--- config.mk ---
export PLATFORM = asap7
export DESIGN_NAME = bin_to_grey
export DESIGN_NICKNAME = d
export VERILOG_FILES = /design/src/rtl/bin_to_grey.sv
export SDC_FILE = /design/constraint.sdc
export NUM_CORES = 1
export LEC_CHECK = 0
export ABC_AREA = 1
export BUFFER_PORTS_ARGS = -buffer_cell BUFx2_ASAP7_75t_R
export CORE_AREA = 2 2 6.1 6.3
export CORNER = TC
export DETAILED_ROUTE_END_ITERATION = 8
export DIE_AREA = 0 0 8.1 8.3
export PLACE_DENSITY = 0.65
export REMOVE_ABC_BUFFERS = 1
export SLEW_MARGIN = 10
export SYNTH_ARGS = -nofsm -noshare
export SYNTH_HDL_FRONTEND = slang
export SYNTH_SLANG_ARGS = --single-unit
--- constraint.sdc ---
# times in ps, capacitances in fF
create_clock -name clk -period 300 [get_ports clk]
set_input_delay 60 -clock clk [delete_from_list [all_inputs] [get_ports clk]]
set_output_delay 60 -clock clk [all_outputs]
set_load 2 [all_outputs]
--- src/rtl/bin_to_grey.sv ---
// bin_to_grey: registered binary-to-Gray converter with single-bit-step detection
module bin_to_grey #(
  parameter int WIDTH = 4
) (
  input  logic             clk,
  input  logic             rst,
  input  logic [WIDTH-1:0] bin_in,
  input  logic             in_valid,
  output logic [WIDTH-1:0] grey_out,
  output logic             out_valid,
  output logic             step_ok
);
  logic [WIDTH-1:0] grey_next;
  logic [WIDTH-1:0] prev_grey;
  logic             have_prev;
  logic             one_bit;
  assign grey_next = bin_in ^ (bin_in >> 1);
  assign one_bit   = $countones(grey_next ^ prev_grey) == 1;
  always_ff @(posedge clk) begin
    if (rst) begin
      grey_out  <= '0;
      out_valid <= 1'b0;
      step_ok   <= 1'b0;
      prev_grey <= '0;
      have_prev <= 1'b0;
    end else begin
      out_valid <= in_valid;
      step_ok   <= in_valid && have_prev && one_bit;
      if (in_valid) begin
        grey_out  <= grey_next;
        prev_grey <= grey_next;
        have_prev <= 1'b1;
      end
    end
  end
endmodule

# Word-level counts from Yosys, hierarchy flattened

Index checks and enable logic that the tools add are counted.

Register bits: 7
Input port bits: 7
Output and inout port bits: 6
Logic and storage cells: 12

Add/subtract/negate cells: 3
Equality and inequality tests: 1
Bitwise logic cells: 2
Reduce and logical (&&, ||, !) cells: 2

Operator list:

| kind                                                                  | number |
|---|---|
| 1-bit by 1-bit adder with 2-bit output                                | 2 |
| 4-bit by 3-bit bitwise XOR with 4-bit output                          | 1 |
| 4-bit bitwise XOR                                                     | 1 |
| 2-bit by 2-bit adder with 3-bit output                                | 1 |
| 3-bit by 1-bit equality test with 1-bit output, second input constant | 1 |
| 1-bit logical AND                                                     | 2 |

# Depth between registers and ports, before layout

Gate-level depths: netlist of run 1.

Depth in word-level cells: 6
Mapped depth: 6
Depth with buffers taken out: 6

# Worst setup path before layout of run 1

OpenSTA, ideal clock, no wires.

Path type: input -> register
From: in bin_in[0]
To: reg step_ok
Setup time: 20.6 ps
Data arrival time: 198.2 ps
Data required time: 279.4 ps
Setup slack: 81.3 ps
Stages: 6
Buffers on the path: 0
Path through: XOR2x2 -> XOR2x2 -> NAND2x1 -> AND3x1 -> NAND2x1 -> AOI21x1

Word-level cells in the longest chain between the ends: 6

Ends and longest elaborated chain:

| item                                                         | line | RTL |
|---|---|---|
| from (decl)                                                  | 7    | `input logic [WIDTH-1:0] bin_in,` |
| 4-bit by 3-bit bitwise XOR with 4-bit output                 | 17   | `assign grey_next = bin_in ^ (bin_in >> 1);` |
| 4-bit bitwise XOR                                            | 18   | `assign one_bit = $countones(grey_next ^ prev_grey) == 1;` |
| 1-bit by 1-bit adder with 2-bit output (not written as such) | 18   |  |
| 2-bit by 2-bit adder with 3-bit output (not written as such) | 18   |  |
| 3-bit by 1-bit equality test with 1-bit output               | 18   |  |
| 1-bit logical AND                                            | 28   | `step_ok <= in_valid && have_prev && one_bit;` |
| to (signal assigned)                                         | 28   |  |
| to (decl)                                                    | 11   | `output logic step_ok` |

No other way between the ends.
A chain may end at the register's enable or synchronous reset.

# Worst setup path in the final report of run 1

From: reg grey_out[1]
To: out grey_out[1]

RTL lines:

| item                   | line | RTL |
|---|---|---|
| from (decl)            | 9    | `output logic [WIDTH-1:0] grey_out,` |
| from (signal assigned) | 30   | `grey_out <= grey_next;` |

No word-level cell between the ends.

==> qor.txt, run 1 <==
Outcome: finished, final reports clean
Setup TNS: 0 ps
WP data arrival: 142 ps
Leakage power: 6.20 nW
Tcrit/Tclk final: 67.3%
Clock Skews: 1.78 ps
Sequential-to-total area share from yosys stat: 32.0%
Total grt overflow: 0
M4 usage: 1.92%
Largest net degree at the start of global routing: 6
Post-route design area: 8.43 sq um
Post-Route WL: 110 um
Worst slew margin: 88.0%
F_max: 4.95 GHz
Startpoint Class: flop
Final Util: 52.1%
PnR Total Power: 0.0000864 W
Area growth from synthesis to layout: 32.0%
# hold bufs at CTS: 0
Kind of critical path: reg2out
MaxCap Viol Count: 0
Clk root buf: BUFx2
Vias in the first global route: 474
CP peak stage delay: 56 ps
Post-DP Area: 8.14 sq um
Synth top area share: 32.0%
M2 usage: 4.50%
Clk sinks: 7
Nets@finish: 75
Warnings from Yosys: 1
Die W: 8.10 um
Gpl congestion: 0.486
WP data required: 240 ps
Postcts setup bufs: 0
Worst-path clk slew: 16 ps
Max VDD drop: 1.98 mV
Port bufs: 12
Dominant cells by area after synthesis: DFFHQNx1, XOR2x2, OA21x2, AOI21x1, INVx1
Post-route minimum period: 202 ps
First-pass GRT wire length: 196 um
Final setup fails: 0
Mapped Area: 6.39 sq um
Crit path max fanout: 3
H-tree Lvls: 1
Pre-antenna DRT Iters: 2
Core area: 16.2 sq um
Fillers: 94
Synth Register Bits: 7
Layout cell share with drive strength beyond 1: 49.3%
Die Area: 67.2 sq um
# rows: 15
RSZ-0062 raised after global routing: no
Slowest cell on crit path: DFFHQNx1
Detailed placer's ending HPWL: 97.3 um
Post-synth top area cell: DFFHQNx1
Layer with the highest usage: M2
Initial Utilization: 39.5%
Die H: 8.30 um
Worst Hold Class: in2reg
Crit path capture type: output pin
Power Dens Cells: 10,300 nW/um^2
Clock buffer count from CTS: 3
Vias: 442
Skew-Pair Late Insertion Delay: 37 ps
Drc violations: 0
Routed Antenna Nets: 0
Per-cell routed wire length: 1.13 um
Tot GR Track Use: 2.38%
PostCTS Resize Cnt: 0
CP Cell Sequence: INVx1, BUFx2
Final Max Tran Viols: 0
CTS tree: built
CTS max path bufs: 2
Post-Syn Instances: 51
Final hold vios: 0
Slew @ Worst Pin: 38.4 ps
Average cell area after synthesis: 0.125 sq um
DR vias/cell: 4.56
Antenna fix cells: 0
Ports: 13
Initial DRC Count: 2
Yosys cell types: 11
M3 GRT Util: 4.18%
-- cell usage in the layout, fill, tap and decap left out, drive strengths merged --
cell,n
BUF,16
INV,11
XOR2,8
OA21,8
DFFHQN,7
NAND2,5
AOI21,5
OAI21,2
AO21,2
NOR2,1
XNOR2,1
AND3,1
-- synthesized netlist by cell type (all sizes together) --
cell / count
NAND2: 5
AND3: 1
DFFHQN: 7
OAI21: 2
NOR2: 1
AOI21: 5
XOR2: 8
AO21: 2
INV: 11
XNOR2: 1
OA21: 8
-- final timing paths --
check,start,to,slack [ps],cells after the start
max reg2reg,grey_out[1],step_ok,101,6
min,rst,out_valid,40,2
max,grey_out[1],grey_out[1],98,2
min reg2reg,have_prev,have_prev,66,2
-- critical path, delay by kind of cell, from the launching register on --
kind,cells,cell delay [ps]
flops,1,56
buf+inv,2,48
-- kinds of logic after synthesis --
family,after synthesis,synth area share (%)
xor gates and xnor gates,9,22.6
AOI/OAI and AO/OA,17,28.3
DFF,7,32.0
buffers and inverters,11,7.53
and+or+nand+nor,7,9.59
-- through the flow --
step           hold WS (ps)  worst slack (ps)  std cells
5_1_grt                38.1              91.1         97
4_1_cts                39.0              97.7         97
2_1_floorplan          61.6              81.3         51
3_5_place_dp           65.4              54.3         93
3_3_place_gp           65.6              54.6         93
6_report               39.8              98.1         97
-- area by class of cell --
class	count	area [sq um]	share of cell area (%)
Clock buffer	4	0.292	3.46
Inverter	11	0.481	5.71
Multi-Input combinational cell	33	3.86	45.8
Sequential cell	7	2.04	24.2
Tap cell	30	0.875	10.4
Timing Repair Buffer	12	0.875	10.4
-- metal layers --
layer  vias up  routed length (um)
M1         191                   -
M2         229                  46
M3          17                  48
M4           5                  12
M5           0                   3
M6           0                   0
M7           -                   0
-- power breakdown --
group	switching, W	total, W	internal, W
Sequential	0.000000885	0.0000307	0.0000298
Clock	0.0000105	0.0000239	0.0000134
Combinational	0.0000166	0.0000318	0.0000152
Total	0.0000280	0.0000864	0.0000584
-- sequential cells by signal (all words and copies together), names as in the netlist --
register and flops:
step_ok 1, grey_out 4, out_valid 1, have_prev 1
(Power assumes the default switching activity.)
==> run 2, diff against run 1 <==
--- a/config.mk
+++ b/config.mk
@@ -5,13 +5,13 @@
 export SDC_FILE = /design/constraint.sdc
 export NUM_CORES = 1
 export LEC_CHECK = 0
-export ABC_AREA = 1
+export ABC_AREA = 0
 export BUFFER_PORTS_ARGS = -buffer_cell BUFx2_ASAP7_75t_R
 export CORE_AREA = 2 2 6.1 6.3
 export CORNER = TC
 export DETAILED_ROUTE_END_ITERATION = 8
 export DIE_AREA = 0 0 8.1 8.3
-export PLACE_DENSITY = 0.65
+export PLACE_DENSITY = 0.61
 export REMOVE_ABC_BUFFERS = 1
 export SLEW_MARGIN = 10
 export SYNTH_ARGS = -nofsm -noshare
==> constraint.sdc (replaced) <==
# times in ps, capacitances in fF
create_clock -name clk -period 202 [get_ports clk]
set_input_delay 40.4 -clock clk [delete_from_list [all_inputs] [get_ports clk]]
set_output_delay 40.4 -clock clk [all_outputs]
set_load 2 [all_outputs]
==> run 2 against run 1 <==
Against the previous run: cell area down 8.5%; routed wire length down 12%; synthesized cell count down 16%; register-to-register slack worse by 71 ps; critical path depth unchanged; largest power group is now registers; die area unchanged; combinational power down 9.1%; highest routed layer unchanged; area after synthesis down 10%; global-route usage down 0.43 points; critical path type unchanged.
==> qor.txt, run 2 <==
Outcome: finished, final reports clean
First-pass GRT wire length: 163 um (-17%)
Detailed placer's ending HPWL: 85 um (-13%)
Clock buffer count from CTS: 3 (unchanged)
Final hold vios: 0 (unchanged)
Fillers: 96 (+2.1%)
Ports: 13 (unchanged)
Setup TNS: 0 ps (unchanged)
Largest net degree at the start of global routing: 9 (+3)
Per-cell routed wire length: 1.10 um (-2.8%)
# rows: 15 (unchanged)
Post-route minimum period: 183 ps
Clock power frac: 32.4% (+4.7 points)
Total grt overflow: 0 (unchanged)
CTS max path bufs: 2 (unchanged)
H-tree Lvls: 1 (unchanged)
F_max: 5.47 GHz
Initial DRC Count: 2 (unchanged)
Reg power frac: 41.4% (+5.9 points)
Nets@finish: 66 (-12%)
PostCTS Resize Cnt: 0 (unchanged)
RSZ-0062 raised after global routing: no
Skew-Pair Late Insertion Delay: 37 ps (about the same)
CTS tree: built
DP Cell Count: 84 (-9.7%)
Initial Utilization: 35.5% (-4.0 points)
Area growth from synthesis to layout: 34.3%
Kind of critical path: reg2out
WP data arrival: 143 ps (about the same)
Tcrit/Tclk final: 90.6%
Yosys cell types: 14 (+3)
Postcts setup bufs: 0 (unchanged)
Slew @ Worst Pin: 40.8 ps (+2.35 ps)
Pre-antenna DRT Iters: 2 (unchanged)
Antenna fix cells: 0 (unchanged)
Vias in the first global route: 395 (-17%)
Worst Hold Class: in2reg
Post-Route WL: 97 um (-12%)
Register with the most flip-flops: grey_out
Core area: 16.2 sq um (unchanged)
Vias: 367 (-17%)
Leakage power: 5.50 nW (-11%)
# hold bufs at CTS: 0 (unchanged)
Top cells by count, synth: INVx1, DFFHQNx1, NAND2x1, OA211x2
MaxCap Viol Count: 0 (unchanged)
Synth Register Bits: 7 (unchanged)
Min Hold Slack: 14.7 ps (-25.1 ps)
Crit path max fanout: 4 (+1)
Tot GR Track Use: 1.95% (-0.43 points)
Warnings from Yosys: 1 (unchanged)
Worst-case reg-to-reg path depth: 4 (-2)
Post-synth top area cell: DFFHQNx1
Average cell area after synthesis: 0.134 sq um (+6.7%)
Dominant cells by area after synthesis: DFFHQNx1, XNOR2x1, XNOR2x2, OA211x2, INVx1
Worst-path clk slew: 15 ps (about the same)
Pre-CTS setup slack: 16.7 ps (-37.6 ps)
M3 wire len: 36 um (-25%)
Routed Antenna Nets: 0 (unchanged)
Clk root buf: BUFx2
Most common cell after layout, fill and taps aside: BUFx2
M4 wire len: 16 um (+33%)
Layout cell share with drive strength beyond 1: 46.6% (-2.7 points)
WP data required: 162 ps (-78 ps)
Sequential-to-total area share from yosys stat: 35.5% (+3.6 points)
Cell-internal power: 0.0000790 W (+35%)
Crit path capture type: output pin
Die W: 8.10 um (unchanged)
Port bufs: 12 (unchanged)
Most frequent cells in the layout: BUFx2, INVx1, DFFHQNx1
Comb pwr share: 26.2% (-11 points)
P_sw: 0.0000314 W (+12%)
Worst Hold Depth: 2 (unchanged)
Worst slew margin: 87.3% (-0.74 points)
Final Max Tran Viols: 0 (unchanged)
Clk sinks: 7 (unchanged)
Non-filler cells, final: 88 (-9.3%)
M2 Wirelength: 38 um (-17%)
Synth top area share: 35.5% (+3.6 points)
Die H: 8.30 um (unchanged)
Mapped Area: 5.75 sq um (-10%)
Sw Ratio: 28.4% (-3.9 points)
Max VDD drop: 2.94 mV (+49%)
Clock Skews: 1.00 ps (-0.779 ps)
Setup ws final: 19.0 ps (-79.1 ps)
Async set or reset register ratio after synthesis: 0% (unchanged)
Count leader, synth: INVx1
Startpoint Class: flop
Synth Flop Type: DFFHQNx1
Gpl congestion: 0.495 (+1.9%)
Max reg flops: 4 (unchanged)
Die Area: 67.2 sq um (unchanged)
DR vias/cell: 4.17 (-8.5%)
Drc violations: 0 (unchanged)
Post-Syn Instances: 43 (-16%)
Power Dens Cells: 14,300 nW/um^2 (+40%)
Final setup fails: 0 (unchanged)
run 2: cell count changes after synthesis, sizes merged, moves of 2 or more:
cell	previous run	this run
NAND3	0	2
INV	11	9
XOR2	8	2
OA21	8	0
AOI21	5	2
OA211	0	4
XNOR2	1	6
OR3	0	3
OAI21	2	0
run 2: cell type report:
type	count	area (sq um)	area share [%]
tap	30	0.875	11.3
timing repair buffer	12	0.875	11.3
sequential	7	2.04	26.5
inverter	9	0.408	5.29
clock buffer	4	0.292	3.78
multi-input combinational	26	3.22	41.8
run 2: logic make-up after synthesis:
kind of cell	Yosys count	share of synthesized area, %
AND/OR/NAND/NOR	10	17.8
XOR/XNOR	8	23.1
AO/OA/AOI/OAI	8	15.2
flip-flops	7	35.5
buffers and inverters	10	8.38
run 2: power groups by stage:
stage	combinational, W	clock (W)	sequential (W)
after CTS	0.0000294	0.0000362	0.0000457
after global placement	0.0000292	0	0.0000469
after global routing	0.0000306	0.0000373	0.0000458
after floorplan	0.0000216	0	0.0000468
after detailed placement	0.0000293	0	0.0000469
final	0.0000289	0.0000357	0.0000457
run 2: metrics by stage:
stage                      power, W  area (sq um)  util (%)
after floorplan           0.0000683          5.67         -
after global placement    0.0000762          7.42      45.9
after detailed placement  0.0000762          7.42      45.9
after CTS                  0.000111          7.71      47.7
after global routing       0.000114          7.71      47.7
final                      0.000110          7.71      47.7
run 2: final timing paths:
| path | startpoint | slack (ps) | end |
|---|---|---|---|
| worst max-delay path | grey_out[3] | 19 | grey_out[3] |
| worst max register to register | grey_out[2] | 30 | step_ok |
| worst min-delay path | rst | 15 | have_prev |
| worst min register to register | have_prev | 52 | have_prev |
run 2: metal layers:
metal	track usage [%]	share of wire, %	vias to the layer above
M7	0	0	-
M1	-	-	160
M2	3.43	39	186
M3	3.02	37	15
M5	1.06	6.2	0
M6	0	0	0
M4	2.34	16	6
run 2: critical path: stages, from the launching register on:
cell and delay [ps]:
DFFHQNx1 59, INVx2 21, BUFx2 26
==> run 3, diff against run 2 <==
--- a/config.mk
+++ b/config.mk
@@ -11,7 +11,6 @@
 export CORNER = TC
 export DETAILED_ROUTE_END_ITERATION = 8
 export DIE_AREA = 0 0 8.1 8.3
-export PLACE_DENSITY = 0.61
 export REMOVE_ABC_BUFFERS = 1
 export SLEW_MARGIN = 10
 export SYNTH_ARGS = -nofsm -noshare
==> run 3 against run 2 <==
Against the previous run: via count decreased by 0.27%; routed wire length fell by 2.1%; die area did not move; setup slack got worse by 0.53 ps; count of clock-buffer cells in the layout unchanged; first-iteration DRC count up 50%; clock power is essentially flat; critical path depth is the same; global-route usage is essentially flat; worst hold slack got worse by 1.1 ps; non-clock buffer count unchanged; flip-flop and latch count unchanged; critical endpoint unchanged.
==> qor.txt, run 3 (synthesis gave the netlist of run 2 again) <==
Clock buffer count from CTS: 3 (unchanged)
Worst-path clk slew: 16 ps (about the same)
Power Dens Cells: 14,300 nW/um^2 (about the same)
Worst Hold Class: in2reg
Die H: 8.30 um (unchanged)
Pre-antenna DRT Iters: 2 (unchanged)
Slew @ Worst Pin: 39.7 ps (-1.06 ps)
M3 wire len: 37 um (+2.8%)
Non-filler cells, final: 88 (unchanged)
MaxCap Viol Count: 0 (unchanged)
PnR Total Power: 0.000110 W (about the same)
F_max: 5.45 GHz (-0.29%)
Outcome: finished, final reports clean
Clk sinks: 7 (unchanged)
Register with the most flip-flops: grey_out
Port bufs: 12 (unchanged)
Core area: 16.2 sq um (unchanged)
Crit path capture type: output pin
DP Cell Count: 84 (unchanged)
Max VDD drop: 2.93 mV (-0.32%)
Total grt overflow: 0 (unchanged)
PostCTS Resize Cnt: 0 (unchanged)
Antenna fix cells: 0 (unchanged)
Worst slew margin: 87.6% (+0.33 points)
First-pass GRT wire length: 163 um (unchanged)
Skew-Pair Late Insertion Delay: 37 ps (about the same)
Vias: 366 (-0.27%)
Largest net degree at the start of global routing: 9 (unchanged)
CTS tree: built
Final hold vios: 0 (unchanged)
Nets@finish: 66 (unchanged)
Tcrit/Tclk final: 90.8% (+0.26 points)
Initial DRC Count: 3 (+1)
RSZ-0062 raised after global routing: no
Kind of critical path: reg2out
Ports: 13 (unchanged)
Post-route minimum period: 184 ps (+0.528 ps)
Setup ws final: 18.5 ps (-0.528 ps)
Layout cell share with drive strength beyond 1: 46.6% (unchanged)
M2 Wirelength: 34 um (-11%)
Die Area: 67.2 sq um (unchanged)
Post-Route WL: 95 um (-2.1%)
Drc violations: 0 (unchanged)
Crit path max fanout: 4 (unchanged)
Final setup fails: 0 (unchanged)
Detailed placer's ending HPWL: 83.8 um (-1.4%)
Max reg flops: 4 (unchanged)
Most common cell after layout, fill and taps aside: BUFx2
Die W: 8.10 um (unchanged)
# hold bufs at CTS: 0 (unchanged)
Initial Utilization: 35.5% (unchanged)
WP data arrival: 143 ps (about the same)
Clk root buf: BUFx2
DR vias/cell: 4.16 (-0.27%)
Routed Antenna Nets: 0 (unchanged)
Per-cell routed wire length: 1.08 um (-2.1%)
Setup TNS: 0 ps (unchanged)
Area growth from synthesis to layout: 34.3% (unchanged)
Tot GR Track Use: 1.96% (+0.010 points)
WP data required: 162 ps (about the same)
# rows: 15 (unchanged)
M4 wire len: 14 um (-13%)
Final Util: 47.7% (unchanged)
Final Max Tran Viols: 0 (unchanged)
Gpl congestion: 0.495 (about the same)
Postcts setup bufs: 0 (unchanged)
Pre-CTS setup slack: 17.3 ps (+0.616 ps)
Clock Skews: 1.98 ps (+0.974 ps)
CTS max path bufs: 2 (unchanged)
Most frequent cells in the layout: BUFx2, INVx1, DFFHQNx1
Vias in the first global route: 367 (-7.1%)
H-tree Lvls: 1 (unchanged)
Leakage power: 5.50 nW (unchanged)
Startpoint Class: flop
run 3: cell counts in the layout (fill, tap and decap cells not counted):
Identical to the previous run, type by type.
run 3: stage by stage:
stage                     hold WS (ps)  instance area (sq um)
final                             13.7                   7.71
after global routing              13.1                   7.71
after CTS                         13.5                   7.71
after detailed placement          52.9                   7.42
after global placement            51.8                   7.42
after floorplan                   35.1                   5.67
run 3: final cells by class:
class                      count  area [sq um]
clock buffer                   4         0.292
inverter                       9         0.408
sequential                     7          2.04
fill                          90          8.47
timing repair buffer          12         0.875
multi-input combinational     26          3.22
tap                           30         0.875
run 3: worst max-delay path: stages (launching register included):
cell and delay [ps]:
DFFHQNx1 59, INVx2 21, BUFx2 26
run 3: per-layer routing:
layer	GRT usage (%)	part of all wire, %	vias to the layer above
M1	-	-	159
M2	3.48	36	176
M3	3.06	39	21
M4	1.98	15	10
M5	1.37	8.4	0
M6	0	0	0
M7	0	0	-
run 3: power by group:
group | total, W | leakage [nW] | internal [W] | switching, W
logic | 0.0000290 | 3.65 | 0.0000152 | 0.0000139
clock network | 0.0000357 | 0.273 | 0.0000199 | 0.0000158
registers | 0.0000457 | 1.59 | 0.0000439 | 0.00000177
run 3: path summary, 6_finish.rpt:
check	slack [ps]	depth (start not counted)	startpoint	to
min reg2reg	53	1	have_prev	have_prev
max reg2reg	31	4	grey_out[2]	step_ok
min	14	2	rst	have_prev
max	18	2	grey_out[3]	grey_out[3]
